The PDK used here is ASAP7 with modified .lib files: the timing, capacitance and power values were changed, while the .lef, .gds and wire RC files are unchanged. All results below are for the modified .lib, and differ from what the original PDK gives.

## src/rtl/trng_pkg.sv

```systemverilog
// ---------------------------------------------------------------------------
// trng_pkg
//   Shared definitions for the TRNG post-processing chain (markov16 ->
//   markov_vn_extractor -> packer).
//
//   LANE_W      width of the Markov lane index produced by markov16
//   NUM_LANES   number of lanes (2**LANE_W)
//   FIFO_DEPTH  default depth of the extractor's output bit FIFO
//   CNT_W       default width of the saturating drop counter
//   lane_t      lane index type
//   vn_pair()   von Neumann decision for one completed bit pair
// ---------------------------------------------------------------------------
package trng_pkg;

    localparam int LANE_W     = 4;
    localparam int NUM_LANES  = 2 ** LANE_W;
    localparam int FIFO_DEPTH = 16;
    localparam int CNT_W      = 16;

    typedef logic [LANE_W-1:0] lane_t;

    // Outcome of one completed pair: keep says whether a bit is produced,
    // bit_val is the produced bit (only meaningful when keep is set).
    typedef struct packed {
        logic keep;
        logic bit_val;
    } vn_result_t;

    // 01 -> 0, 10 -> 1, 00/11 -> nothing. The kept bit is the first bit of
    // the pair, which is unbiased within a lane because P(01) == P(10).
    function automatic vn_result_t vn_pair(input logic first_bit, input logic second_bit);
        vn_result_t r;
        r.keep    = first_bit ^ second_bit;
        r.bit_val = first_bit;
        return r;
    endfunction

endpackage

```

## src/rtl/bit_fifo.sv

```systemverilog
// ---------------------------------------------------------------------------
// bit_fifo
//   Synchronous single-bit FIFO with an explicit occupancy counter, so full
//   and empty are never ambiguous even though the pointers wrap.
//
//   clk, reset  clock, synchronous active-high reset
//   push        write push_bit this edge (ignored when full unless a pop
//               happens on the same edge)
//   push_bit    data to write
//   pop         advance the head this edge (ignored when empty)
//   full        level == DEPTH
//   empty       level == 0
//   level       occupancy, 0..DEPTH
//   head        registered head bit; 0 whenever the FIFO is empty
// ---------------------------------------------------------------------------
module bit_fifo #(
    parameter int DEPTH = 16
) (
    input  logic                     clk,
    input  logic                     reset,
    input  logic                     push,
    input  logic                     push_bit,
    input  logic                     pop,
    output logic                     full,
    output logic                     empty,
    output logic [$clog2(DEPTH):0]   level,
    output logic                     head
);

    localparam int PTR_W = $clog2(DEPTH);
    localparam int LVL_W = PTR_W + 1;

    localparam logic [PTR_W-1:0] PTR_ONE  = PTR_W'(1);
    localparam logic [LVL_W-1:0] LVL_ONE  = LVL_W'(1);
    localparam logic [LVL_W-1:0] LVL_FULL = LVL_W'(DEPTH);

    logic [DEPTH-1:0] mem_q,    mem_d;
    logic [PTR_W-1:0] wr_ptr_q, wr_ptr_d;
    logic [PTR_W-1:0] rd_ptr_q, rd_ptr_d;
    logic [LVL_W-1:0] level_q,  level_d;
    logic             head_q,   head_d;

    logic push_ok;
    logic pop_ok;

    assign full  = (level_q == LVL_FULL);
    assign empty = (level_q == '0);
    assign level = level_q;
    assign head  = head_q;

    // NOTE: every always_comb output gets its default first; a path that
    // leaves one unassigned would infer a latch.
    always_comb begin
        mem_d    = mem_q;
        wr_ptr_d = wr_ptr_q;
        rd_ptr_d = rd_ptr_q;
        level_d  = level_q;

        pop_ok  = pop & ~empty;
        // A full FIFO still accepts a push when the head leaves on the same edge.
        push_ok = push & (~full | pop_ok);

        if (push_ok) begin
            mem_d[wr_ptr_q] = push_bit;
            wr_ptr_d        = wr_ptr_q + PTR_ONE;
        end
        if (pop_ok) begin
            rd_ptr_d = rd_ptr_q + PTR_ONE;
        end

        case ({push_ok, pop_ok})
            2'b10:   level_d = level_q + LVL_ONE;
            2'b01:   level_d = level_q - LVL_ONE;
            default: level_d = level_q;
        endcase

        // Head is looked up from the next-state memory so a push into an
        // empty FIFO is visible on the very next cycle.
        head_d = (level_d == '0) ? 1'b0 : mem_d[rd_ptr_d];
    end

    // NOTE: sequential state is updated with non-blocking assignments only, so
    // every flop samples the pre-edge values regardless of evaluation order.
    always_ff @(posedge clk) begin
        if (reset) begin
            wr_ptr_q <= '0;
            rd_ptr_q <= '0;
            level_q  <= '0;
            head_q   <= 1'b0;
        end else begin
            wr_ptr_q <= wr_ptr_d;
            rd_ptr_q <= rd_ptr_d;
            level_q  <= level_d;
            head_q   <= head_d;
        end
    end

    // NOTE: the storage array is deliberately not reset; level_q and head_q
    // guarantee no stale entry is ever observed, so clearing it buys nothing.
    always_ff @(posedge clk) begin
        mem_q <= mem_d;
    end

endmodule

```

## src/rtl/markov_vn_extractor.sv

```systemverilog
// ---------------------------------------------------------------------------
// markov_vn_extractor
//   Per-lane von Neumann debiaser (Blum's Markov-source extractor). Each bit
//   from markov16 is paired with the previous unpaired bit of the same lane;
//   an unequal pair yields its first bit, an equal pair yields nothing. Kept
//   bits are queued in a bit FIFO and offered on a valid/ready interface.
//
//   clk        clock
//   reset      synchronous, active-high reset
//   in_valid   raw bit + lane valid this cycle (no upstream backpressure)
//   lane       Markov state of the bit
//   bit_in     raw bit
//   flush      discard every pending half-pair (FIFO contents untouched)
//   out_valid  FIFO non-empty
//   out_bit    FIFO head bit
//   out_ready  consumer accepts out_bit when out_valid & out_ready
//   fifo_level FIFO occupancy, 0..FIFO_DEPTH
//   drop_cnt   kept bits lost to a full FIFO, saturating at all-ones
// ---------------------------------------------------------------------------
module markov_vn_extractor
    import trng_pkg::*;
#(
    parameter int LANE_W     = trng_pkg::LANE_W,
    parameter int FIFO_DEPTH = trng_pkg::FIFO_DEPTH,
    parameter int CNT_W      = trng_pkg::CNT_W
) (
    input  logic                          clk,
    input  logic                          reset,
    input  logic                          in_valid,
    input  logic [LANE_W-1:0]             lane,
    input  logic                          bit_in,
    input  logic                          flush,
    output logic                          out_valid,
    output logic                          out_bit,
    input  logic                          out_ready,
    output logic [$clog2(FIFO_DEPTH):0]   fifo_level,
    output logic [CNT_W-1:0]              drop_cnt
);

    localparam int NUM_LANES = 2 ** LANE_W;

    localparam logic [CNT_W-1:0] CNT_ONE = CNT_W'(1);

    // pend_valid[l] set means lane l holds the first bit of a pair (HALF).
    logic [NUM_LANES-1:0] pend_valid_q, pend_valid_d;
    logic [NUM_LANES-1:0] pend_bit_q,   pend_bit_d;
    logic [CNT_W-1:0]     drop_cnt_q,   drop_cnt_d;

    vn_result_t pair;
    logic       fifo_push;
    logic       fifo_push_bit;
    logic       fifo_full;
    logic       fifo_empty;
    logic       fifo_head;
    logic       pop;
    logic       drop;

    // -----------------------------------------------------------------------
    // Pairing logic: only the addressed lane moves; flush wins over in_valid.
    // -----------------------------------------------------------------------
    always_comb begin
        pend_valid_d  = pend_valid_q;
        pend_bit_d    = pend_bit_q;
        pair          = vn_pair(pend_bit_q[lane], bit_in);
        fifo_push     = 1'b0;
        fifo_push_bit = pair.bit_val;

        if (flush) begin
            pend_valid_d = '0;
        end else if (in_valid) begin
            if (!pend_valid_q[lane]) begin
                pend_valid_d[lane] = 1'b1;
                pend_bit_d[lane]   = bit_in;
            end else begin
                pend_valid_d[lane] = 1'b0;
                fifo_push          = pair.keep;
            end
        end
    end

    // -----------------------------------------------------------------------
    // Drop accounting: a kept bit is lost only when the FIFO is full and the
    // head is not leaving on the same edge.
    // -----------------------------------------------------------------------
    assign pop  = ~fifo_empty & out_ready;
    assign drop = fifo_push & fifo_full & ~pop;

    always_comb begin
        drop_cnt_d = drop_cnt_q;
        if (drop && (drop_cnt_q != '1)) begin
            drop_cnt_d = drop_cnt_q + CNT_ONE;
        end
    end

    always_ff @(posedge clk) begin
        if (reset) begin
            pend_valid_q <= '0;
            pend_bit_q   <= '0;
            drop_cnt_q   <= '0;
        end else begin
            pend_valid_q <= pend_valid_d;
            pend_bit_q   <= pend_bit_d;
            drop_cnt_q   <= drop_cnt_d;
        end
    end

    // -----------------------------------------------------------------------
    // Output bit FIFO
    // -----------------------------------------------------------------------
    bit_fifo #(
        .DEPTH (FIFO_DEPTH)
    ) u_bit_fifo (
        .clk      (clk),
        .reset    (reset),
        .push     (fifo_push),
        .push_bit (fifo_push_bit),
        .pop      (out_ready),
        .full     (fifo_full),
        .empty    (fifo_empty),
        .level    (fifo_level),
        .head     (fifo_head)
    );

    assign out_valid = ~fifo_empty;
    assign out_bit   = fifo_head;
    assign drop_cnt  = drop_cnt_q;

endmodule

```

## config.mk

```make
export PLATFORM = asap7
export DESIGN_NAME = markov_vn_extractor
export DESIGN_NICKNAME = d
export VERILOG_FILES = /design/src/rtl/trng_pkg.sv /design/src/rtl/bit_fifo.sv /design/src/rtl/markov_vn_extractor.sv
export SDC_FILE = /design/constraint.sdc
export NUM_CORES = 1
export LEC_CHECK = 0
export BUFFER_PORTS_ARGS = -buffer_cell BUFx2_ASAP7_75t_R
export CORE_UTILIZATION = 35
export CORNER = TC
export CTS_CLUSTER_SIZE = 8
export DETAILED_ROUTE_END_ITERATION = 8
export GPL_ROUTABILITY_DRIVEN = 0
export HOLD_SLACK_MARGIN = 8.0
export PLACE_DENSITY_LB_ADDON = 0.12
export REMOVE_ABC_BUFFERS = 1
export SETUP_SLACK_MARGIN = 50.0
export SYNTH_ARGS = -nofsm -noshare
export SYNTH_HDL_FRONTEND = slang
export SYNTH_HIERARCHICAL = 1
export SYNTH_MINIMUM_KEEP_SIZE = 0
export SYNTH_SLANG_ARGS = --single-unit
export TC_NLDM_LIB_FILES = /design/modified/asap7sc7p5t_AO_RVT_TT_nldm_211120.lib /design/modified/asap7sc7p5t_INVBUF_RVT_TT_nldm_220122.lib /design/modified/asap7sc7p5t_OA_RVT_TT_nldm_211120.lib /design/modified/asap7sc7p5t_SIMPLE_RVT_TT_nldm_211120.lib /design/modified/asap7sc7p5t_SEQ_RVT_TT_nldm_220123.lib
```

## constraint.sdc

```tcl
# times in ps, capacitances in fF
create_clock -name clk -period 510 [get_ports clk]
set_input_delay 51 -clock clk [delete_from_list [all_inputs] [get_ports clk]]
set_output_delay 51 -clock clk [all_outputs]
set_load 10 [all_outputs]
```

## asap7_excerpts/config.mk

```make
# Some lines of asap7/config.mk
# The design's config.mk overrides what is set with ?=.
export DONT_USE_CELLS          = *x1p*_ASAP7* *xp*_ASAP7*
export DONT_USE_CELLS          += SDF* ICG*
export IO_PLACER_H             ?= M4
export IO_PLACER_V             ?= M5
export MIN_ROUTING_LAYER       ?= M2
export MIN_CLK_ROUTING_LAYER   ?= M4
export MAX_ROUTING_LAYER       ?= M7
```

## asap7_excerpts/tech.lef

```lef
# Some lines of asap7/lef/asap7_tech_1x_201209.lef
LAYER M1
  TYPE ROUTING ;
  DIRECTION VERTICAL ;
  PITCH 0.036 ;
  WIDTH 0.018 ;
END M1
LAYER M2
  TYPE ROUTING ;
  DIRECTION HORIZONTAL ;
  WIDTH 0.018 ;
  PITCH 0.045 0.036 ;
END M2
LAYER M3
  TYPE ROUTING ;
  DIRECTION VERTICAL ;
  PITCH 0.036 ;
  WIDTH 0.018 ;
END M3
LAYER M4
  TYPE ROUTING ;
  DIRECTION HORIZONTAL ;
  PITCH 0.048 ;
  WIDTH 0.024 ;
END M4
LAYER M5
  TYPE ROUTING ;
  DIRECTION VERTICAL ;
  PITCH 0.048 ;
  WIDTH 0.024 ;
END M5
LAYER M6
  TYPE ROUTING ;
  DIRECTION HORIZONTAL ;
  PITCH 0.064 ;
  WIDTH 0.032 ;
END M6
LAYER M7
  TYPE ROUTING ;
  DIRECTION VERTICAL ;
  PITCH 0.064 ;
  WIDTH 0.032 ;
  TYPE ROUTING ;
  DIRECTION VERTICAL ;
END M7
# Some lines of asap7/lef/asap7sc7p5t_28_R_1x_220121a.lef
SITE asap7sc7p5t
  CLASS CORE ;
  SIZE 0.054 BY 0.270 ;
END asap7sc7p5t
```

## asap7_excerpts/setRC.tcl

```tcl
# Some lines of asap7/setRC.tcl
# Resistance in kohm and capacitance in fF, per um of wire. Final timing uses extracted values instead.
set_layer_rc -layer M2 -resistance 4.62311E-02 -capacitance 1.84542E-01
set_layer_rc -layer M3 -resistance 3.63251E-02 -capacitance 1.53955E-01
set_layer_rc -layer M4 -resistance 2.03083E-02 -capacitance 1.89434E-01
set_layer_rc -layer M5 -resistance 1.93005E-02 -capacitance 1.71593E-01
set_layer_rc -layer M6 -resistance 1.18619E-02 -capacitance 1.76146E-01
set_layer_rc -layer M7 -resistance 1.25311E-02 -capacitance 1.47030E-01
set_wire_rc -signal -resistance 3.23151E-02 -capacitance 1.73323E-01
set_wire_rc -clock -resistance 5.13971E-02 -capacitance 1.44549E-01
```

## asap7_excerpts/modified/cells.lib

```liberty
/* modified .lib: these are not the original PDK's values */
/* An excerpt, not the whole library; the values are the modified ones that the flow read. It holds,
   for a selection of cell families, the type with the most instances after synthesis (run 1). It
   also covers part of the worst setup path after layout (run 1). Some of that path's arcs have
   their delay table, with only the index points near the path's slews and loads. Where several
   tables fit an arc's edges, the slowest sets its delay; tables that set no delay on this path are
   left out. Further tables are examples, with their first few index points only. All files have the
   units and conditions of the first. Everything else is left out. */
/* /design/modified/asap7sc7p5t_AO_RVT_TT_nldm_211120.lib (modified) */
library (asap7sc7p5t_AO_RVT_TT_nldm_211120) {
  delay_model : table_lookup;
  capacitive_load_unit (1,ff);
  leakage_power_unit : "1pW";
  time_unit : "1ps";
  voltage_unit : "1V";
  nom_voltage : 0.7;
  lu_table_template (delay_template_7x7_x1) {
    variable_1 : input_net_transition;
    variable_2 : total_output_net_capacitance;
  }
  cell (AO21x1_ASAP7_75t_R) {
    area : 0.08748;
    leakage_power () {
      value : 205.053;
    }
    pin (Y) {
      direction : output;
      function : "(A1 * A2) + (B)";
      max_capacitance : 46.08;
    }
    pin (A1) {
      direction : input;
      capacitance : 0.695031;
    }
    pin (A2) {
      direction : input;
      capacitance : 0.712525;
    }
    pin (B) {
      direction : input;
      capacitance : 0.713421;
    }
  }
  cell (AOI21x1_ASAP7_75t_R) {
    area : 0.11664;
    pin (Y) {
      direction : output;
      function : "(!A1 * !B) + (!A2 * !B)";
      max_capacitance : 23.04;
      timing () {
        related_pin : "A2";
        timing_sense : negative_unate;
        timing_type : combinational;
        cell_fall (delay_template_7x7_x1) {
          index_1 ("5, 10, 20, 40");
          index_2 ("0.72, 1.44");
          values ( \
            "4.92093, 6.2444", \
            "5.68547, 7.0177", \
            "6.90789, 8.41768", \
            "8.7449, 10.571" \
          );
        }
      }
    }
    pin (A1) {
      direction : input;
      capacitance : 1.39065;
    }
    pin (A2) {
      direction : input;
      capacitance : 1.20411;
    }
    pin (B) {
      direction : input;
      capacitance : 1.41796;
    }
  }
}
/* /design/modified/asap7sc7p5t_INVBUF_RVT_TT_nldm_220122.lib (modified) */
library (asap7sc7p5t_INVBUF_RVT_TT_nldm_211120) {
  lu_table_template (delay_template_7x7_x1) {
    variable_1 : input_net_transition;
    variable_2 : total_output_net_capacitance;
  }
  cell (BUFx2_ASAP7_75t_R) {
    area : 0.0729;
    leakage_power () {
      value : 178.718;
    }
    pin (Y) {
      direction : output;
      function : "A";
      max_capacitance : 92.16;
      timing () {
        related_pin : "A";
        timing_sense : positive_unate;
        timing_type : combinational;
        cell_rise (delay_template_7x7_x1) {
          index_1 ("5, 10, 20");
          index_2 ("1.44, 2.88");
          values ( \
            "10.4549, 12.5018", \
            "11.5523, 13.5562", \
            "13.5467, 15.5641" \
          );
        }
      }
    }
    pin (A) {
      direction : input;
      capacitance : 0.486194;
    }
  }
  cell (INVx1_ASAP7_75t_R) {
    area : 0.04374;
    leakage_power () {
      value : 136.082;
    }
    pin (Y) {
      direction : output;
      function : "!A";
      max_capacitance : 46.08;
    }
    pin (A) {
      direction : input;
      capacitance : 0.557935;
    }
  }
  cell (INVx2_ASAP7_75t_R) {
    area : 0.05832;
    pin (Y) {
      direction : output;
      function : "!A";
      max_capacitance : 92.16;
      timing () {
        related_pin : "A";
        timing_sense : negative_unate;
        timing_type : combinational;
        cell_rise (delay_template_7x7_x1) {
          index_1 ("5, 10, 20, 40");
          index_2 ("5.76, 11.52");
          values ( \
            "9.73101, 16.9974", \
            "10.8421, 18.158", \
            "13.2995, 20.5523", \
            "17.7992, 25.3441" \
          );
        }
      }
    }
    pin (A) {
      direction : input;
      capacitance : 1.07353;
    }
  }
}
/* /design/modified/asap7sc7p5t_OA_RVT_TT_nldm_211120.lib (modified) */
library (asap7sc7p5t_OA_RVT_TT_nldm_211120) {
  lu_table_template (delay_template_7x7_x1) {
    variable_1 : input_net_transition;
    variable_2 : total_output_net_capacitance;
  }
  power_lut_template (power_template_7x7_x1) {
    variable_1 : input_transition_time;
    variable_2 : total_output_net_capacitance;
  }
  cell (OA211x2_ASAP7_75t_R) {
    area : 0.11664;
    leakage_power () {
      value : 407.206;
    }
    pin (Y) {
      direction : output;
      function : "(A1 * B * C) + (A2 * B * C)";
      max_capacitance : 92.16;
      timing () {
        related_pin : "B";
        timing_sense : positive_unate;
        timing_type : combinational;
        when : "(A1 * A2 * C)";
        cell_fall (delay_template_7x7_x1) {
          index_1 ("10, 20");
          index_2 ("1.44, 2.88");
          values ( \
            "40.1506, 44.5571", \
            "43.748, 48.1333" \
          );
        }
      }
      internal_power () {
        related_pin : "C";
        when : "(!A1 * A2 * B)";
        rise_power (power_template_7x7_x1) {
          index_1 ("5, 10, 20");
          index_2 ("1.44, 2.88");
          values ( \
            "0.138663, 0.143217", \
            "0.13721, 0.141868", \
            "0.136176, 0.140476" \
          );
        }
      }
    }
    pin (A1) {
      direction : input;
      capacitance : 0.527139;
    }
    pin (A2) {
      direction : input;
      capacitance : 0.558261;
    }
    pin (B) {
      direction : input;
      capacitance : 0.425317;
    }
    pin (C) {
      direction : input;
      capacitance : 0.43681;
    }
  }
}
/* /design/modified/asap7sc7p5t_SIMPLE_RVT_TT_nldm_211120.lib (modified) */
library (asap7sc7p5t_SIMPLE_RVT_TT_nldm_211120) {
  lu_table_template (delay_template_7x7_x1) {
    variable_1 : input_net_transition;
    variable_2 : total_output_net_capacitance;
  }
  power_lut_template (power_template_7x7_x1) {
    variable_1 : input_transition_time;
    variable_2 : total_output_net_capacitance;
  }
  cell (AND3x1_ASAP7_75t_R) {
    area : 0.08748;
    leakage_power () {
      value : 208.573;
    }
    pin (Y) {
      direction : output;
      function : "(A * B * C)";
      max_capacitance : 46.08;
      timing () {
        related_pin : "C";
        timing_sense : positive_unate;
        timing_type : combinational;
        cell_fall (delay_template_7x7_x1) {
          index_1 ("5, 10");
          index_2 ("2.88, 5.76");
          values ( \
            "15.7569, 22.2902", \
            "17.0284, 23.5534" \
          );
        }
      }
      internal_power () {
        related_pin : "C";
        rise_power (power_template_7x7_x1) {
          index_1 ("5, 10");
          index_2 ("0.72, 1.44, 2.88");
          values ( \
            "0.0961498, 0.100344, 0.104852", \
            "0.092988, 0.09699, 0.101525" \
          );
        }
      }
    }
    pin (A) {
      direction : input;
      capacitance : 0.737194;
    }
    pin (B) {
      direction : input;
      capacitance : 0.691269;
    }
    pin (C) {
      direction : input;
      capacitance : 0.690362;
    }
  }
  cell (FAx1_ASAP7_75t_R) {
    area : 0.20412;
    leakage_power () {
      value : 403.159;
    }
    pin (CON) {
      direction : output;
      function : "(!A * !B) + (!A * !CI) + (!B * !CI)";
      max_capacitance : 46.08;
      timing () {
        related_pin : "A";
        timing_sense : negative_unate;
        timing_type : combinational;
        cell_rise (delay_template_7x7_x1) {
          index_1 ("5, 10, 20");
          index_2 ("0.72, 1.44");
          values ( \
            "12.2405, 15.8311", \
            "13.2601, 16.885", \
            "15.0845, 18.7049" \
          );
        }
      }
    }
    pin (SN) {
      direction : output;
      function : "(A * B * !CI) + (A * !B * CI) + (!A * B * CI) + (!A * !B * !CI)";
      max_capacitance : 46.08;
    }
    pin (A) {
      direction : input;
      capacitance : 2.37505;
    }
    pin (B) {
      direction : input;
      capacitance : 2.59572;
    }
    pin (CI) {
      direction : input;
      capacitance : 1.9428;
    }
  }
  cell (NAND2x1_ASAP7_75t_R) {
    area : 0.08748;
    leakage_power () {
      value : 141.415;
    }
    pin (Y) {
      direction : output;
      function : "(!A) + (!B)";
      max_capacitance : 46.08;
      timing () {
        related_pin : "A";
        timing_sense : negative_unate;
        timing_type : combinational;
        cell_fall (delay_template_7x7_x1) {
          index_1 ("20, 40");
          index_2 ("0.72, 1.44");
          values ( \
            "8.19026, 10.1185", \
            "10.1812, 12.558" \
          );
        }
      }
    }
    pin (A) {
      direction : input;
      capacitance : 0.940674;
    }
    pin (B) {
      direction : input;
      capacitance : 0.940814;
    }
  }
  cell (NOR2x1_ASAP7_75t_R) {
    area : 0.08748;
    leakage_power () {
      value : 146.072;
    }
    pin (Y) {
      direction : output;
      function : "(!A * !B)";
      max_capacitance : 46.08;
      timing () {
        related_pin : "A";
        timing_sense : negative_unate;
        timing_type : combinational;
        cell_rise (delay_template_7x7_x1) {
          index_1 ("5, 10, 20");
          index_2 ("0.72, 1.44");
          values ( \
            "6.7422, 8.78036", \
            "7.83449, 9.88874", \
            "9.56874, 11.8546" \
          );
        }
      }
    }
    pin (A) {
      direction : input;
      capacitance : 1.1015;
    }
    pin (B) {
      direction : input;
      capacitance : 1.1189;
    }
  }
  cell (OR3x1_ASAP7_75t_R) {
    area : 0.08748;
    leakage_power () {
      value : 217.33;
    }
    pin (Y) {
      direction : output;
      function : "(A) + (B) + (C)";
      max_capacitance : 46.08;
    }
    pin (A) {
      direction : input;
      capacitance : 0.615169;
    }
    pin (B) {
      direction : input;
      capacitance : 0.575184;
    }
    pin (C) {
      direction : input;
      capacitance : 0.575482;
    }
  }
  cell (OR4x1_ASAP7_75t_R) {
    area : 0.10206;
    pin (Y) {
      direction : output;
      function : "(A) + (B) + (C) + (D)";
      max_capacitance : 46.08;
      timing () {
        related_pin : "C";
        timing_sense : positive_unate;
        timing_type : combinational;
        cell_fall (delay_template_7x7_x1) {
          index_1 ("10, 20, 40");
          index_2 ("0.72, 1.44, 2.88");
          values ( \
            "25.175, 27.9431, 32.4357", \
            "26.5497, 29.3281, 33.8086", \
            "29.1734, 31.9429, 36.416" \
          );
        }
      }
    }
    pin (A) {
      direction : input;
      capacitance : 0.620022;
    }
    pin (B) {
      direction : input;
      capacitance : 0.573929;
    }
    pin (C) {
      direction : input;
      capacitance : 0.569688;
    }
    pin (D) {
      direction : input;
      capacitance : 0.589921;
    }
  }
  cell (XNOR2x2_ASAP7_75t_R) {
    area : 0.16038;
    leakage_power () {
      value : 529.843;
    }
    pin (Y) {
      direction : output;
      function : "(A * B) + (!A * !B)";
      max_capacitance : 92.16;
      timing () {
        related_pin : "A";
        timing_sense : positive_unate;
        timing_type : combinational;
        when : "B";
        cell_rise (delay_template_7x7_x1) {
          index_1 ("5, 10, 20");
          index_2 ("1.44, 2.88, 5.76");
          values ( \
            "16.9815, 19.8474, 24.769", \
            "17.8769, 20.7424, 25.665", \
            "19.6202, 22.4762, 27.3805" \
          );
        }
      }
    }
    pin (A) {
      direction : input;
      capacitance : 0.885116;
    }
    pin (B) {
      direction : input;
      capacitance : 0.855717;
    }
  }
}
/* /design/modified/asap7sc7p5t_SEQ_RVT_TT_nldm_220123.lib (modified) */
library (asap7sc7p5t_SEQ_RVT_TT_nldm_220123) {
  lu_table_template (delay_template_7x7) {
    variable_1 : input_net_transition;
    variable_2 : total_output_net_capacitance;
  }
  power_lut_template (passive_power_template_7x1) {
    variable_1 : input_transition_time;
  }
  cell (DFFHQNx1_ASAP7_75t_R) {
    area : 0.2916;
    leakage_power () {
      value : 558.261;
    }
    pin (QN) {
      direction : output;
      function : "IQN";
      max_capacitance : 46.08;
      timing () {
        related_pin : "CLK";
        timing_sense : non_unate;
        timing_type : rising_edge;
        cell_rise (delay_template_7x7) {
          index_1 ("10, 20");
          index_2 ("1.44, 2.88");
          values ( \
            "52.4199, 60.1992", \
            "55.6144, 63.3929" \
          );
        }
      }
    }
    pin (CLK) {
      direction : input;
      capacitance : 0.488978;
      internal_power () {
        when : "(!D * !QN)";
        fall_power (passive_power_template_7x1) {
          index_1 ("5, 10");
          values ( \
            "0.390209, 0.387875" \
          );
        }
      }
    }
    pin (D) {
      direction : input;
      capacitance : 0.575587;
    }
    ff (IQN,IQNN) {
      clocked_on : "CLK";
      next_state : "!D";
    }
  }
}
```

Results with the modified .lib:
[Yosys cells after proc, flatten, opt, wreduce, memory -nomap -nowiden]
Cells that the tools add are included.
Cells by class
  magnitude comparators: 5
  bitwise gates (word level): 14
  equality and inequality tests: 4
  reductions and logical operators: 8
  muxes and demuxes: 19
  $add $sub $neg: 5
Operator list (number)
  $bwmux W16: 2
  $mux W16: 2
  $add A16 B1 Y16 const B: 1
  $and A16 B16 Y16: 1
  $ne A16 B16 Y1 const B: 1
  $not A16 Y16: 1
  $or A16 B16 Y16: 1
  $lt A4 B5 Y1 const B: 3
  $bmux W1 S4: 3
  $logic_not A5 Y1: 2
  $pmux W5 S2: 1
  $add A4 B1 Y4 const B: 2
  $demux W1 S4: 2
  $ge A4 B1 Y1 const B: 2
  $mux W1: 8
  $add A5 B1 Y5 const B: 1
  $eq A5 B5 Y1 const B: 1
  $not A1 Y1: 5
  $sub A5 B1 Y5 const B: 1
  $and A1 B1 Y1: 4
  $mux W4: 1
  $reduce_or A2 Y1: 2
  $logic_and A1 B1 Y1: 3
  $reduce_and A3 Y1: 1
  4 further kinds: 4
Storage, ports and cells
  logic and storage cells: 63
  input bits: 10
  output and inout bits: 23
  bits in registers: 78

[Longest topological paths before layout]
Gate-level depths: netlist (run 1).
  word-level depth: 11
  depth in mapped cells: 20
  depth with buffers taken out: 17

[By module]
Netlist (run 1), hierarchy kept.
By module, submodules not included
  markov_vn_extractor: cells an instance 349, sequential area each 13.997 um2, instances 1, area an instance 41.188 um2
  bit_fifo: cells an instance 222, sequential area each 8.748 um2, instances 1, area an instance 27.687 um2

[Least setup slack after synthesis (run 1)]
No wires, ideal clock.
  kind: input -> register
  start point: input port lane[1]
  end point: register u_bit_fifo.head_q (netlist: u_bit_fifo/head)
  stages: 20
  library setup time: 7.3 ps
  path slack: 55.0 ps
  required time: 502.7 ps
  buffers on the path: 3
  data arrival time: 447.7 ps
  cell sequence: BUFx2 > INVx2 > OA211x2 > OR4x1 > AND2x2 > NAND3x1 > BUFx2 > OR4x1 > INVx1 > BUFx2 > OR3x1 > INVx1 > FAx1 > INVx1 > FAx1 > NAND2x1 > OA21x2 > XNOR2x2 > AND2x2 > OA33x2
On the way
  longest elaborated chain between the ends: 11
  elaborated cells between the ends (all ways): 18
  those cells by class: eq/ne: 2; mux: 12; bitwise: 2; reduce/logical: 2
RTL lines
  start, declared: line markov_vn_extractor.sv:30  | input logic [LANE_W-1:0] lane,
  $bmux W1 S4: line markov_vn_extractor.sv:64  | pair = vn_pair(pend_bit_q[lane], bit_in);
  $mux W1 (implied by the code): line markov_vn_extractor.sv:64
  $xor A1 B1 Y1: line trng_pkg.sv:33  | r.keep = first_bit ^ second_bit;
  $mux W1 (*): line markov_vn_extractor.sv:71  | if (!pend_valid_q[lane]) begin
  $mux W1 (*): line markov_vn_extractor.sv:70  | end else if (in_valid) begin
  $mux W1 (*): line markov_vn_extractor.sv:68  | if (flush) begin
  via fifo_push: line markov_vn_extractor.sv:50  | logic fifo_push;
  $and A1 B1 Y1 (*): line bit_fifo.sv:61  | push_ok = push & (~full | pop_ok);
  $eq A2 B1 Y1 / $eq A2 B2 Y1 (equally long branches): line bit_fifo.sv:71  | case ({push_ok, pop_ok})
  $pmux W5 S2: line bit_fifo.sv:71
  $logic_not A5 Y1: line bit_fifo.sv:79  | head_d = (level_d == '0) ? 1'b0 : mem_d[rd_ptr_d];
  $reduce_or A2 Y1 (no line)
  end signal, assigned: line bit_fifo.sv:89  | head_q <= 1'b0;
  end signal, assigned: line bit_fifo.sv:94  | head_q <= head_d;
  end, declared: line bit_fifo.sv:41  | logic head_q, head_d;
Mark *: on every way through the listed nets, which the timed path passes. The rest lies on a longest branch. The select of a mux whose other input is x is not followed.
A chain may end at the register's enable or synchronous reset.

[Worst setup path in the final report (run 1)]
  start point: register pend_bit_q[9]
  end point: register u_bit_fifo.head_q (netlist: u_bit_fifo/head)
On the way
  longest elaborated chain between the ends: 11
  elaborated cells between the ends (all ways): 16
  those cells by class: eq/ne: 2; mux: 10; bitwise: 2; reduce/logical: 2
RTL lines
  start, declared: line markov_vn_extractor.sv:46  | logic [NUM_LANES-1:0] pend_bit_q, pend_bit_d;
  start signal, assigned: line markov_vn_extractor.sv:102  | pend_bit_q <= pend_bit_d;
  $bmux W1 S4 (*): line markov_vn_extractor.sv:64
  $mux W1 (implied by the code) (*): line markov_vn_extractor.sv:64
  $xor A1 B1 Y1 (*): line trng_pkg.sv:33
  $mux W1 (*): line markov_vn_extractor.sv:71
  $mux W1 (*): line markov_vn_extractor.sv:70
  $mux W1 (*): line markov_vn_extractor.sv:68
  via fifo_push: line markov_vn_extractor.sv:50
  $and A1 B1 Y1 (*): line bit_fifo.sv:61
  $eq A2 B1 Y1 / $eq A2 B2 Y1 (equally long branches): line bit_fifo.sv:71
  $pmux W5 S2: line bit_fifo.sv:71
  $logic_not A5 Y1: line bit_fifo.sv:79
  $reduce_or A2 Y1 (no line)
Marks and branches as above.

[The excerpt's cells in the synthesized netlist (run 1)]
Cells by type
  DFFHQNx1: number 78, area of all instances 22.745 um2
  INVx1: number 64, area of all instances 2.799 um2
  AND3x1: number 48, area of all instances 4.199 um2
  OA211x2: number 43, area of all instances 5.016 um2
  NAND2x1: number 41, area of all instances 3.587 um2
  OR3x1: number 31, area of all instances 2.712 um2
  BUFx2: number 31, area of all instances 2.260 um2
  AO21x1: number 26, area of all instances 2.274 um2
  AOI21x1: number 22, area of all instances 2.566 um2
  OR4x1: number 18, area of all instances 1.837 um2
  NOR2x1: number 18, area of all instances 1.575 um2
  XNOR2x2: number 7, area of all instances 1.123 um2
  FAx1: number 2, area of all instances 0.408 um2
  INVx2: number 2, area of all instances 0.117 um2
  other types (23): number 140, area of all instances 15.659 um2
  all cells: number 571, area of all instances 68.876 um2

[Cell delays on the worst setup path of the routed design (run 1)]
With extracted wires. A load is pins plus wire; the timer also models wire resistance, so a delay can differ from the table's value at that load.
Launch
  kind: register -> register
  clock arrival at the launching flip-flop: 37.9 ps
Arcs
  DFFHQNx1: timing arc CLK to QN, edges rise to rise, input wire delay 0.0 ps, input transition 15.3 ps, load capacitance 2.60 fF, cell delay 60.3 ps
  NAND2x1: timing arc A to Y, edges rise to fall, input wire delay 0.1 ps, input transition 34.4 ps, load capacitance 0.64 fF, cell delay 9.4 ps
  OA211x2: timing arc B to Y, edges fall to fall, input wire delay 0.1 ps, input transition 12.7 ps, load capacitance 2.32 fF, cell delay 43.7 ps
  OR4x1: timing arc C to Y, edges fall to fall, input wire delay 0.2 ps, input transition 20.3 ps, load capacitance 0.75 fF, cell delay 26.7 ps
  AND4x1: timing arc D to Y, edges fall to fall, input wire delay 0.1 ps, input transition 9.6 ps, load capacitance 0.91 fF, cell delay 12.6 ps
  AND3x1: timing arc C to Y, edges fall to fall, input wire delay 0.1 ps, input transition 6.8 ps, load capacitance 4.36 fF, cell delay 19.0 ps
  OR4x1: timing arc C to Y, edges fall to fall, input wire delay 0.6 ps, input transition 24.0 ps, load capacitance 1.70 fF, cell delay 30.5 ps
  INVx2: timing arc A to Y, edges fall to rise, input wire delay 0.3 ps, input transition 14.5 ps, load capacitance 8.10 fF, cell delay 14.5 ps
  AND2x2: timing arc B to Y, edges rise to rise, input wire delay 0.9 ps, input transition 25.7 ps, load capacitance 3.08 fF, cell delay 20.3 ps
  AND3x1: timing arc B to Y, edges rise to rise, input wire delay 0.2 ps, input transition 13.6 ps, load capacitance 2.11 fF, cell delay 21.8 ps
  AOI21x1: timing arc A2 to Y, edges rise to fall, input wire delay 0.1 ps, input transition 17.8 ps, load capacitance 1.27 fF, cell delay 7.7 ps
  OA33x2: timing arc A1 to Y, edges fall to fall, input wire delay 0.1 ps, input transition 22.5 ps, load capacitance 0.55 fF, cell delay 45.7 ps
  OA211x2: timing arc B to Y, edges fall to fall, input wire delay 0.0 ps, input transition 14.8 ps, load capacitance 1.16 fF, cell delay 41.0 ps
  OA221x2: timing arc B1 to Y, edges fall to fall, input wire delay 0.2 ps, input transition 15.6 ps, load capacitance 0.66 fF, cell delay 34.8 ps
  OA33x2: timing arc A1 to Y, edges fall to fall, input wire delay 0.1 ps, input transition 11.8 ps, load capacitance 0.73 fF, cell delay 44.0 ps
End of the path
  data arrival time: 473.1 ps
  required time: 542.5 ps
  path slack: 69.4 ps

Results with the modified .lib:
==> results of run 1 <==
## power groups by stage
| stage | Combinational [W] | Sequential (W) | Clock [W] |
|---|---|---|---|
| floorplan | 0.000175 | 0.000153 | 0 |
| global placement | 0.000209 | 0.000155 | 0 |
| detailed placement | 0.000209 | 0.000155 | 0 |
| CTS | 0.000210 | 0.000151 | 0.000111 |
| global route | 0.000218 | 0.000152 | 0.000116 |
| finish | 0.000210 | 0.000151 | 0.000108 |
## registers in the layout (all words and copies together), names as in the netlist
name and count:
drop_cnt 16, pend_bit_q 16, pend_valid_q 16, u_bit_fifo/mem_q 16, u_bit_fifo/level 5, u_bit_fifo/rd_ptr_q 4, u_bit_fifo/wr_ptr_q 4, u_bit_fifo/head 1
## placed cells by master (no fill, tap or decap), types with 18 or more instances in the layout
cell type,n
BUFx2,32
AO21x1,26
OR4x1,18
INVx1,63
OA21x2,19
NAND2x1,41
AOI21x1,22
OA211x2,43
OAI21x1,23
AND3x1,48
NOR2x1,18
AND2x2,30
OR3x1,31
DFFHQNx1,78
## cell type report
cell class	instances	area (sq um)	share of cell area, %
Clock inverter	3	0.248	0.340
Timing Repair Buffer	35	2.60	3.56
Inverter	66	2.93	4.02
Clock buffer	13	1.37	1.88
Multi-Input combinational cell	389	40.1	54.9
Tap cell	102	2.97	4.08
Sequential cell	78	22.7	31.2
## cell families after synthesis
family | share of synthesized area (%)
adder cells (fa/ha/maj) | 0.593
flip-flops | 33.0
buffers and inverters | 8.83
XOR/XNOR | 2.10
AO/OA/AOI/OAI | 23.8
AND/OR/NAND/NOR | 31.6
## per-stage QoR
stage | total power [W] | util, % | hold WS, ps | std cells
floorplan | 0.000328 | - | 44.0 | 533
global placement | 0.000364 | 37.0 | 52.1 | 670
detailed placement | 0.000364 | 37.0 | 52.2 | 670
CTS | 0.000472 | 37.9 | 27.4 | 686
global route | 0.000486 | 37.9 | 27.5 | 686
finish | 0.000470 | 37.9 | 28.4 | 686
## layer usage
metal  global-route usage (%)  vias up
M1                          -     2032
M2                       16.1     2870
M3                       14.7      246
M4                       2.15       42
M5                       1.19        0
M6                          0        0
M7                          0        -
## repair_timing
item                                   in CTS  in global routing
setup endpoints to repair                   0                  1
endpoints found under the hold margin       0                  0
gates resized for setup                     0                  1
## path summary, 6_finish.rpt
check                                  endpoint  cells after the start
worst max-delay path            u_bit_fifo/head                     14
worst min-delay path              pend_bit_q[8]                      2
worst max register to register  u_bit_fifo/head                     14
worst min register to register     drop_cnt[15]                      1
## critical path, delay by kind of cell (launching register included)
family | cells | cell delay [ps]
compound gates | 6 | 217
buf+inv | 1 | 15
flops | 1 | 60
simple gates | 7 | 140
==> run metrics, run 1 <==
setup_tns 0 ps; CP max stage cell DFFHQNx1; net switching power 0.000219 W; reg-to-reg setup timing slack 69 ps; M2 WL 616 microns; R2R Path Start pend_bit_q[9]; most frequent cell after synthesis DFFHQNx1; switching part of the total power 46.5%; crit share post-route 86.4%; H-tree Lvls 3; largest net degree at the start of global routing 28; die extent in y 16.0 microns; CORE AREA 193 sq um; cell count after synthesis 571; Area Growth Syn to Fin 5.86%; vias per inst 7.57; worst path cell trace NAND2x1 > OA211x2 > OR4x1 > AND4x1 > AND3x1 > OR4x1 > INVx2 > AND2x2 > AND3x1 > AOI21x1 > OA33x2 > OA211x2 > OA221x2 > OA33x2; Die Wd 16.0 microns; Total Nets Final 591; Synth top area share 33.0%; Netlist cell types 37; clock tree root driver cell BUFx4; Die ar. 257 sq um; Synth Warn # 33; DR pass1 iterations 4; first-pass GRT wire length 2380 microns; WL final 1500 microns; Area after DPL 71.3 sq um; worst-case vdd ir drop 1.93 mV; CTS Buf Count 9; GRT Util Overall 7.08%; Worst Setup Start Kind register; most area-consuming cells after synthesis DFFHQNx1 33%, OA211x2 7.3%, AND3x1 6.1%; Arrival @ worst endpoint 473 ps; hold buffer count at CTS 0; Hold Startpoint reset; final setup skew 2.73 ps; Setup WS pre-CTS 33.1 ps; clk buf depth 2; grt total ovfl 0; Max Transition Viols Final 0; Fmax 2270 MHz; Slew @ Worst Pin 145 ps; Final WS setup 69.4 ps; Top Layer Used M5; vias in the first global route 4729; asr flop ratio synth 0%; Final setup viols 0; io pins 33; status finished, final reports clean; LEAKAGE 142 nW; Worst-Skew Late Latency 39 ps; M4 WL post-DR 100 microns; CP Max Fanout 10; Vias 5190; Mean Syn Cell Area 0.121 sq um; clk slew on worst S/H paths 16 ps; max capacitance violation total 0; final hold violation count 0; Power Dens Cells 6450 nW/um^2; Rel. slew slack 54.8%; cell area after layout 72.9 sq um; setup repair bufs after CTS 0; dominant synthesized flop cell DFFHQNx1; Initial Util 35.8%; Crit path largest cell delay 60 ps; Required @ worst endpoint 542 ps; DR DRC count 0; Synth area leader DFFHQNx1; DRT antenna net count 0; Yosys reg bits 78; dpl hpwl 1080 microns; fill count 955; Setup CP Type register to register; Syn Std Cell Area 68.9 sq um; CTS sink cnt 78; Routed WL per cell 2.18 microns; Clk pwr share 23.1%; CTS tree built; M3 routed WL 752 microns; share of power burned in registers 32.2%; RSZ-0062 raised after global routing no; antenna diode count 0; Critical Path Sink Type register; Hold Crit Class input pin to register; fraction of layout cells with a size suffix above 1 30.3%; Site Rows 51; Comb power frac 44.7%; critical path startpoint pend_bit_q[9]; Iteration-0 DRC Markers 127; Port Buffers 32; Int Power 0.000251 W; part of the Yosys area used for sequential elements 33.0%; min Tclk post-route 441 ps; Commonest cells post-synth 78 x DFFHQNx1, 64 x INVx1, 48 x AND3x1
Note: power is estimated with default switching activity, not from simulation.
==> run 2: changes to the inputs <==
--- a/config.mk
+++ b/config.mk
@@ -17,7 +17,5 @@
 export SETUP_SLACK_MARGIN = 50.0
 export SYNTH_ARGS = -nofsm -noshare
 export SYNTH_HDL_FRONTEND = slang
-export SYNTH_HIERARCHICAL = 1
-export SYNTH_MINIMUM_KEEP_SIZE = 0
 export SYNTH_SLANG_ARGS = --single-unit
 export TC_NLDM_LIB_FILES = /design/modified/asap7sc7p5t_AO_RVT_TT_nldm_211120.lib /design/modified/asap7sc7p5t_INVBUF_RVT_TT_nldm_220122.lib /design/modified/asap7sc7p5t_OA_RVT_TT_nldm_211120.lib /design/modified/asap7sc7p5t_SIMPLE_RVT_TT_nldm_211120.lib /design/modified/asap7sc7p5t_SEQ_RVT_TT_nldm_220123.lib
Results with the modified .lib:
==> run 2 against run 1 <==
Net effect:
- sequential cell count unchanged
- worst hold slack better by 7.0 ps
- critical path type is now input pin to register
- cell area is 1.7% higher
- total power is 4.0% higher
- clock-buffer cell count down 2
- cell count grew 1.5%
- non-clock buffer count fell by 1
- largest power group unchanged
- setup slack improved by 58 ps
- wire length decreased by 5.9%
- global-route usage down 0.40 points
- die area up 1.4%
- clock skew rose by 0.19 ps
==> run metrics, run 2 <==
share of power burned in registers 30.4% (-1.8 points); Area Growth Syn to Fin 6.07%; Worst-Skew Late Latency 38 ps (about the same); Yosys reg bits 78 (unchanged); grt total ovfl 0 (unchanged); min Tclk post-route 382 ps (-58.5 ps); CTS tree built; Slew @ Worst Pin 162 ps (+16.8 ps); clk buf depth 2 (unchanged); part of the Yosys area used for sequential elements 32.5% (-0.50 points); CORE AREA 198 sq um (+2.7%); Syn Std Cell Area 69.9 sq um (+1.5%); antenna diode count 0 (unchanged); most common cell after layout, fill and taps aside DFFHQNx1; io pins 33 (unchanged); Total Nets Final 598 (+1.2%); crit share post-route 74.9% (-11 points); hold buffer count at CTS 0 (unchanged); multi-input logic area 41.3 sq um (+3.2%); Synth top area share 32.5% (-0.50 points); clock tree root driver cell BUFx4; Comb power frac 47.5% (+2.8 points); Netlist cell types 38 (+2.7%); RSZ-0062 raised after global routing no; DRT antenna net count 0 (unchanged); hold path depth 2 (unchanged); clk slew on worst S/H paths 16 ps (about the same); net switching power 0.000225 W (+3.0%); Clk pwr share 22.0% (-1.1 points); Hold Path End drop_cnt[15]; Routed WL per cell 2.02 microns (-7.2%); CP Max Fanout 38 (+28); Gates resized, CTS repair 0 (unchanged); Critical Path Sink Type register; Required @ worst endpoint 542 ps (about the same); Mean Syn Cell Area 0.121 sq um (+0.66%); final setup skew 2.93 ps (+0.193 ps); final hold violation count 0 (unchanged); most frequent cell after synthesis DFFHQNx1; H-tree Lvls 3 (unchanged); first-pass GRT wire length 2260 microns (-4.9%); Fmax 2620 MHz (+15%); Iteration-0 DRC Markers 135 (+6.3%); Int Power 0.000264 W (+4.9%); Synth Warn # 1 (-97%); DR DRC count 0 (unchanged); Worst Reg-to-Reg Cells 14 (unchanged); switching part of the total power 46.1% (-0.46 points); Hold Slack 35.4 ps (+7.04 ps); LEAKAGE 144 nW (+1.3%); dominant synthesized flop cell DFFHQNx1; dpl hpwl 1010 microns (-6.5%); Rel. slew slack 49.5% (-5.2 points); fraction of layout cells with a size suffix above 1 30.2% (-0.072 points); R2R Path Start pend_bit_q[7]; final std cells w/o fill 696 (+1.5%); CTS sink cnt 78 (unchanged); placed instance count 680 (+1.5%); GRT Util Overall 6.68% (-0.40 points); most area-consuming cells after synthesis DFFHQNx1 33%, NAND2x1 7.5%, OR3x1 6.4%; Synth area leader DFFHQNx1; M3 routed WL 695 microns (-7.6%); Final setup viols 0 (unchanged); fill count 993 (+4.0%); Commonest cells post-synth 78 x DFFHQNx1, 65 x INVx1, 60 x NAND2x1; Setup CP Type input pin to register; vias per inst 7.09 (-6.2%); M2 WL 611 microns (-0.81%); Hold Crit Class input pin to register; die extent in y 16.1 microns (+0.67%); worst-case vdd ir drop 3.03 mV (+57%); Max Transition Viols Final 0 (unchanged); Reg area 22.7 sq um (unchanged); setup repair bufs after CTS 0 (unchanged); Vias 4937 (-4.9%); Power Dens Cells 6590 nW/um^2 (+2.2%); Worst Setup Start Kind input pin; Port Buffers 32 (unchanged); Initial Util 35.3% (-0.42 points); DR pass1 iterations 4 (unchanged); Die Wd 16.1 microns (+0.67%); WL final 1410 microns (-5.9%); Hold Startpoint reset; cell count after synthesis 576 (+0.88%); Die ar. 260 sq um (+1.4%); CTS Buf Count 9 (unchanged); reg-to-reg setup timing slack 134 ps (+65 ps); Arrival @ worst endpoint 414 ps (-59 ps); asr flop ratio synth 0% (unchanged); max capacitance violation total 0 (unchanged); Site Rows 52 (+2.0%); status finished, final reports clean; setup_tns 0 ps (unchanged); most frequent cells in the layout 78 x DFFHQNx1, 65 x INVx1, 60 x NAND2x1; largest net degree at the start of global routing 39 (+39%); RR Endpoint u_bit_fifo.head; M4 WL post-DR 70 microns (-30%); vias in the first global route 4534 (-4.1%)
==> run 2: cell types whose count changed in the layout (fill, tap and decap cells not counted), sizes merged, moves of 4 or more <==
cell | previous run | this run
OR3 | 31 | 51
NAND2 | 42 | 60
AOI21 | 22 | 6
AO21 | 26 | 14
OR5 | 14 | 4
XNOR2 | 7 | 17
AND3 | 48 | 40
OA21 | 19 | 12
OA211 | 43 | 37
NOR2 | 18 | 22
NOR3 | 0 | 4
OAI21 | 23 | 27
==> run 2: cells by family (layout without fill, tap and decap cells) <==
group / count (synthesis) / in the layout / share of synthesized area, %
compound gates: 112 / 112 / 19.4
buf+inv: 101 / 117 / 8.40
fa+ha+maj: 1 / 1 / 0.292
flops: 78 / 78 / 32.5
xor+xnor: 20 / 20 / 4.59
simple gates: 264 / 264 / 34.8
==> run 2: cell type report <==
| type | instances | area share, % |
|---|---|---|
| multi-input combinational | 397 | 55.7 |
| sequential | 78 | 30.7 |
| tap | 104 | 4.09 |
| inverter | 67 | 3.99 |
| timing repair buffer | 34 | 3.38 |
| clock buffer | 11 | 1.55 |
| clock inverter | 5 | 0.629 |
==> run 2: how the worst max path moves through the flow <==
| stage | start | endpoint | slack [ps] | depth (start not counted) |
|---|---|---|---|---|
| finish | lane[1] | u_bit_fifo.head | 128 | 15 |
| global route | lane[1] | u_bit_fifo.head | 117 | 15 |
| CTS | lane[1] | u_bit_fifo.head | 130 | 15 |
| detailed placement | lane[1] | u_bit_fifo.head | 90 | 15 |
| global placement | lane[1] | u_bit_fifo.head | 95 | 15 |
| floorplan | lane[2] | u_bit_fifo.head | 113 | 10 |
==> run 2: power groups by stage <==
stage | clock [W] | sequential [W] | combinational [W]
after floorplan | 0 | 0.000151 | 0.000196
after CTS | 0.000112 | 0.000149 | 0.000234
after global routing | 0.000117 | 0.000149 | 0.000244
after detailed placement | 0 | 0.000153 | 0.000233
after global placement | 0 | 0.000153 | 0.000233
final | 0.000108 | 0.000149 | 0.000232
==> run 2: stage by stage <==
| step | instance area [sq um] | power, W | setup slack [ps] | utilization, % |
|---|---|---|---|---|
| 6_report | 74.2 | 0.000489 | 128 | 37.5 |
| 5_1_grt | 74.2 | 0.000510 | 117 | 37.5 |
| 4_1_cts | 74.2 | 0.000494 | 130 | 37.5 |
| 3_5_place_dp | 72.6 | 0.000386 | 89.6 | 36.7 |
| 3_3_place_gp | 72.6 | 0.000385 | 95.4 | 36.7 |
| 2_1_floorplan | 67.0 | 0.000347 | 113 | - |
==> run 2: critical path, stage by stage <==
cell and delay [ps]:
BUFx2 43, NAND2x1 12, OA211x2 45, OR4x1 27
AND4x1 16, NAND3x1 13, BUFx3 22, AO21x1 26
INVx1 12, FAx1 17, OR3x1 14, OA22x2 23
XNOR2x2 26, AND2x2 13, OA33x2 39
==> run 2: routing by layer <==
layer / part of all wire [%] / vias up / GRT usage [%]
M4: 5.0 / 36 / 1.80
M5: 2.3 / 0 / 1.67
M2: 43 / 2729 / 15.6
M3: 49 / 173 / 13.3
M6: 0 / 0 / 0
M1: - / 1999 / -
M7: 0 / - / 0
==> run 3: changes to the inputs <==
==> constraint.sdc (replaced) <==
# times in ps, capacitances in fF
create_clock -name clk -period 320 [get_ports clk]
set_input_delay 32 -clock clk [delete_from_list [all_inputs] [get_ports clk]]
set_output_delay 32 -clock clk [all_outputs]
set_load 10 [all_outputs]
Results with the modified .lib:
==> run 3 against run 2 <==
Net effect:
- the flow now finishes with violations (setup timing)
- highest routed layer unchanged
- combinational power up 100%
- sequential share of layout area down 4.9 points
- clock power up 55%
- sequential cell count unchanged
- clock skew up 0.49 ps
==> run metrics, run 3 (synthesized netlist as in run 2, its figures left out) <==
status complete, but fails checks; failing checks setup timing; hold buffer count at CTS 0 (unchanged); grt total ovfl 0 (unchanged); Port Buffers 32 (unchanged); most frequent CP cell OA211x2; worst path cell trace NAND2x1 > OA211x2 > OAI21x1 > AND4x2 > AND3x4 > BUFx6f > BUFx6f > NOR3x1 > OA211x2 > AO21x1 > OA211x2 > OA33x2; CP max stage cell DFFHQNx1; CTS Buf Count 9 (unchanged); dpl hpwl 1150 microns (+14%); fraction of layout cells with a size suffix above 1 45.2% (+15 points); Final WS setup -22.8 ps (-151 ps); DR DRC count 0 (unchanged); Worst Setup Start Kind register; max capacitance violation total 0 (unchanged); fill count 1038 (+4.5%); first-pass GRT wire length 2470 microns (+9.2%); CP Depth 12 (-3); Hold Crit Class input pin to register; LEAKAGE 177 nW (+23%); Slew @ Worst Pin 98.7 ps (-62.8 ps); Power Dens Cells 9770 nW/um^2 (+48%); Critical Path Sink Type register; Required @ worst endpoint 352 ps (-189 ps); Hold Slack 17.0 ps (-18.4 ps); WL final 1520 microns (+7.8%); min Tclk post-route 343 ps; clk slew on worst S/H paths 17 ps (about the same); final setup skew 3.42 ps (+0.495 ps); CORE AREA 198 sq um (unchanged); die extent in y 16.1 microns (unchanged); clk buf depth 2 (unchanged); reg-to-reg setup timing slack -23 ps (-157 ps); final hold violation count 0 (unchanged); Worst-Skew Late Latency 39 ps (about the same); crit share post-route 107%; Final setup viols 1 (+1); CP top delay family compound AO/OA/AOI/OAI gates; Site Rows 52 (unchanged); vias in the first global route 5201 (+15%); Die Wd 16.1 microns (unchanged); CTS tree built; Die ar. 260 sq um (unchanged); worst-case vdd ir drop 5.13 mV (+69%); most common cell after layout, fill and taps aside BUFx3; setup_tns -22.8 ps (-22.8 ps); most frequent cells in the layout 125 x BUFx3, 78 x DFFHQNx1, 64 x INVx1; Area Growth Syn to Fin 26.1%; crit path to u_bit_fifo.head; R2R Path Start pend_bit_q[11]; Vias 5430 (+10%); Total Nets Final 735 (+23%); RSZ-0062 raised after global routing yes; Setup CP Type register to register; critical path startpoint pend_bit_q[11]; Rel. slew slack 69.1% (+20 points); Crit path largest cell delay 55 ps (+10 ps); GRT Util Overall 7.30% (+0.62 points); Routed WL per cell 1.83 microns (-9.8%); Fmax 2920 MHz; io pins 33 (unchanged); clock tree root driver cell BUFx4; Arrival @ worst endpoint 375 ps (-39 ps); antenna diode count 0 (unchanged); Initial Util 35.3% (unchanged); H-tree Lvls 3 (unchanged); DRT antenna net count 0 (unchanged); Iteration-0 DRC Markers 94 (-30%); Max Transition Viols Final 0 (unchanged); RR Endpoint u_bit_fifo.head; vias per inst 6.53 (-8.0%); DR pass1 iterations 3 (-1); WP buf/inv 2 (-1); CP Max Fanout 6 (-84%); CTS sink cnt 78 (unchanged); largest net degree at the start of global routing 34 (-13%); Worst Reg-to-Reg Cells 12 (-2)
## run 3: layout make-up
class                   count  area [sq um]  area share, %
multi-input cells         397          42.3           48.0
flip-flops and latches     78          22.7           25.8
repair buffers            171          15.4           17.5
well taps                 104          3.03           3.44
inverters                  67          2.97           3.37
clock buffers              10          1.02           1.16
clock inverters             5         0.700          0.794
## run 3: routing by layer
metal / GRT usage (%) / wire length, microns / part of all wire (%) / vias to the layer above
M3: 15.7 / 793 / 52 / 173
M2: 16.1 / 630 / 41 / 2953
M5: 2.03 / 34 / 2.2 / 0
M6: 0 / 0 / 0 / 0
M7: 0 / 0 / 0 / -
M1: - / - / - / 2270
M4: 1.35 / 61 / 4.0 / 34
## run 3: what timing repair did
action	in CTS	in global routing
cloned	0	0
setup buffers	14	7
setup endpoints to repair	37	44
pin swaps	26	7
resized for setup	25	4
## run 3: how the worst min path moves through the flow
stage                  from           end  slack, ps  cells past startpoint
6_report              reset  drop_cnt[15]         17                      2
5_1_grt               reset  drop_cnt[15]         14                      2
4_1_cts               reset  drop_cnt[15]         14                      2
3_5_place_dp   drop_cnt[15]  drop_cnt[15]         51                      1
3_3_place_gp   drop_cnt[15]  drop_cnt[15]         52                      1
2_1_floorplan         reset  drop_cnt[15]         25                      1
## run 3: worst register-to-register path: cells and delay by family (launching register included)
family / cells / stage delay, ps
AOI/OAI and AO/OA: 6 / 189
and+or+nand+nor: 4 / 71
DFF: 1 / 55
buffers and inverters: 2 / 21
## run 3: power breakdown
| part | total, W | switching (W) | leakage (nW) | internal [W] |
|---|---|---|---|---|
| logic | 0.000467 | 0.000261 | 133 | 0.000206 |
| registers | 0.000228 | 0.00000931 | 41.5 | 0.000219 |
| clock network | 0.000167 | 0.000111 | 3.17 | 0.0000557 |
| total | 0.000862 | 0.000381 | 177 | 0.000480 |
## run 3: per-stage QoR
stage               utilization (%)  instances  setup slack, ps  area, sq um  power, W
floorplan                         -        542            -68.7         67.0  0.000553
global placement               42.0        796            -26.1         83.1  0.000683
detailed placement             42.0        796            -27.7         83.1  0.000683
CTS                            44.2        825            -22.0         87.4  0.000862
global route                   44.6        832            -29.6         88.2  0.000894
finish                         44.6        832            -22.8         88.2  0.000862
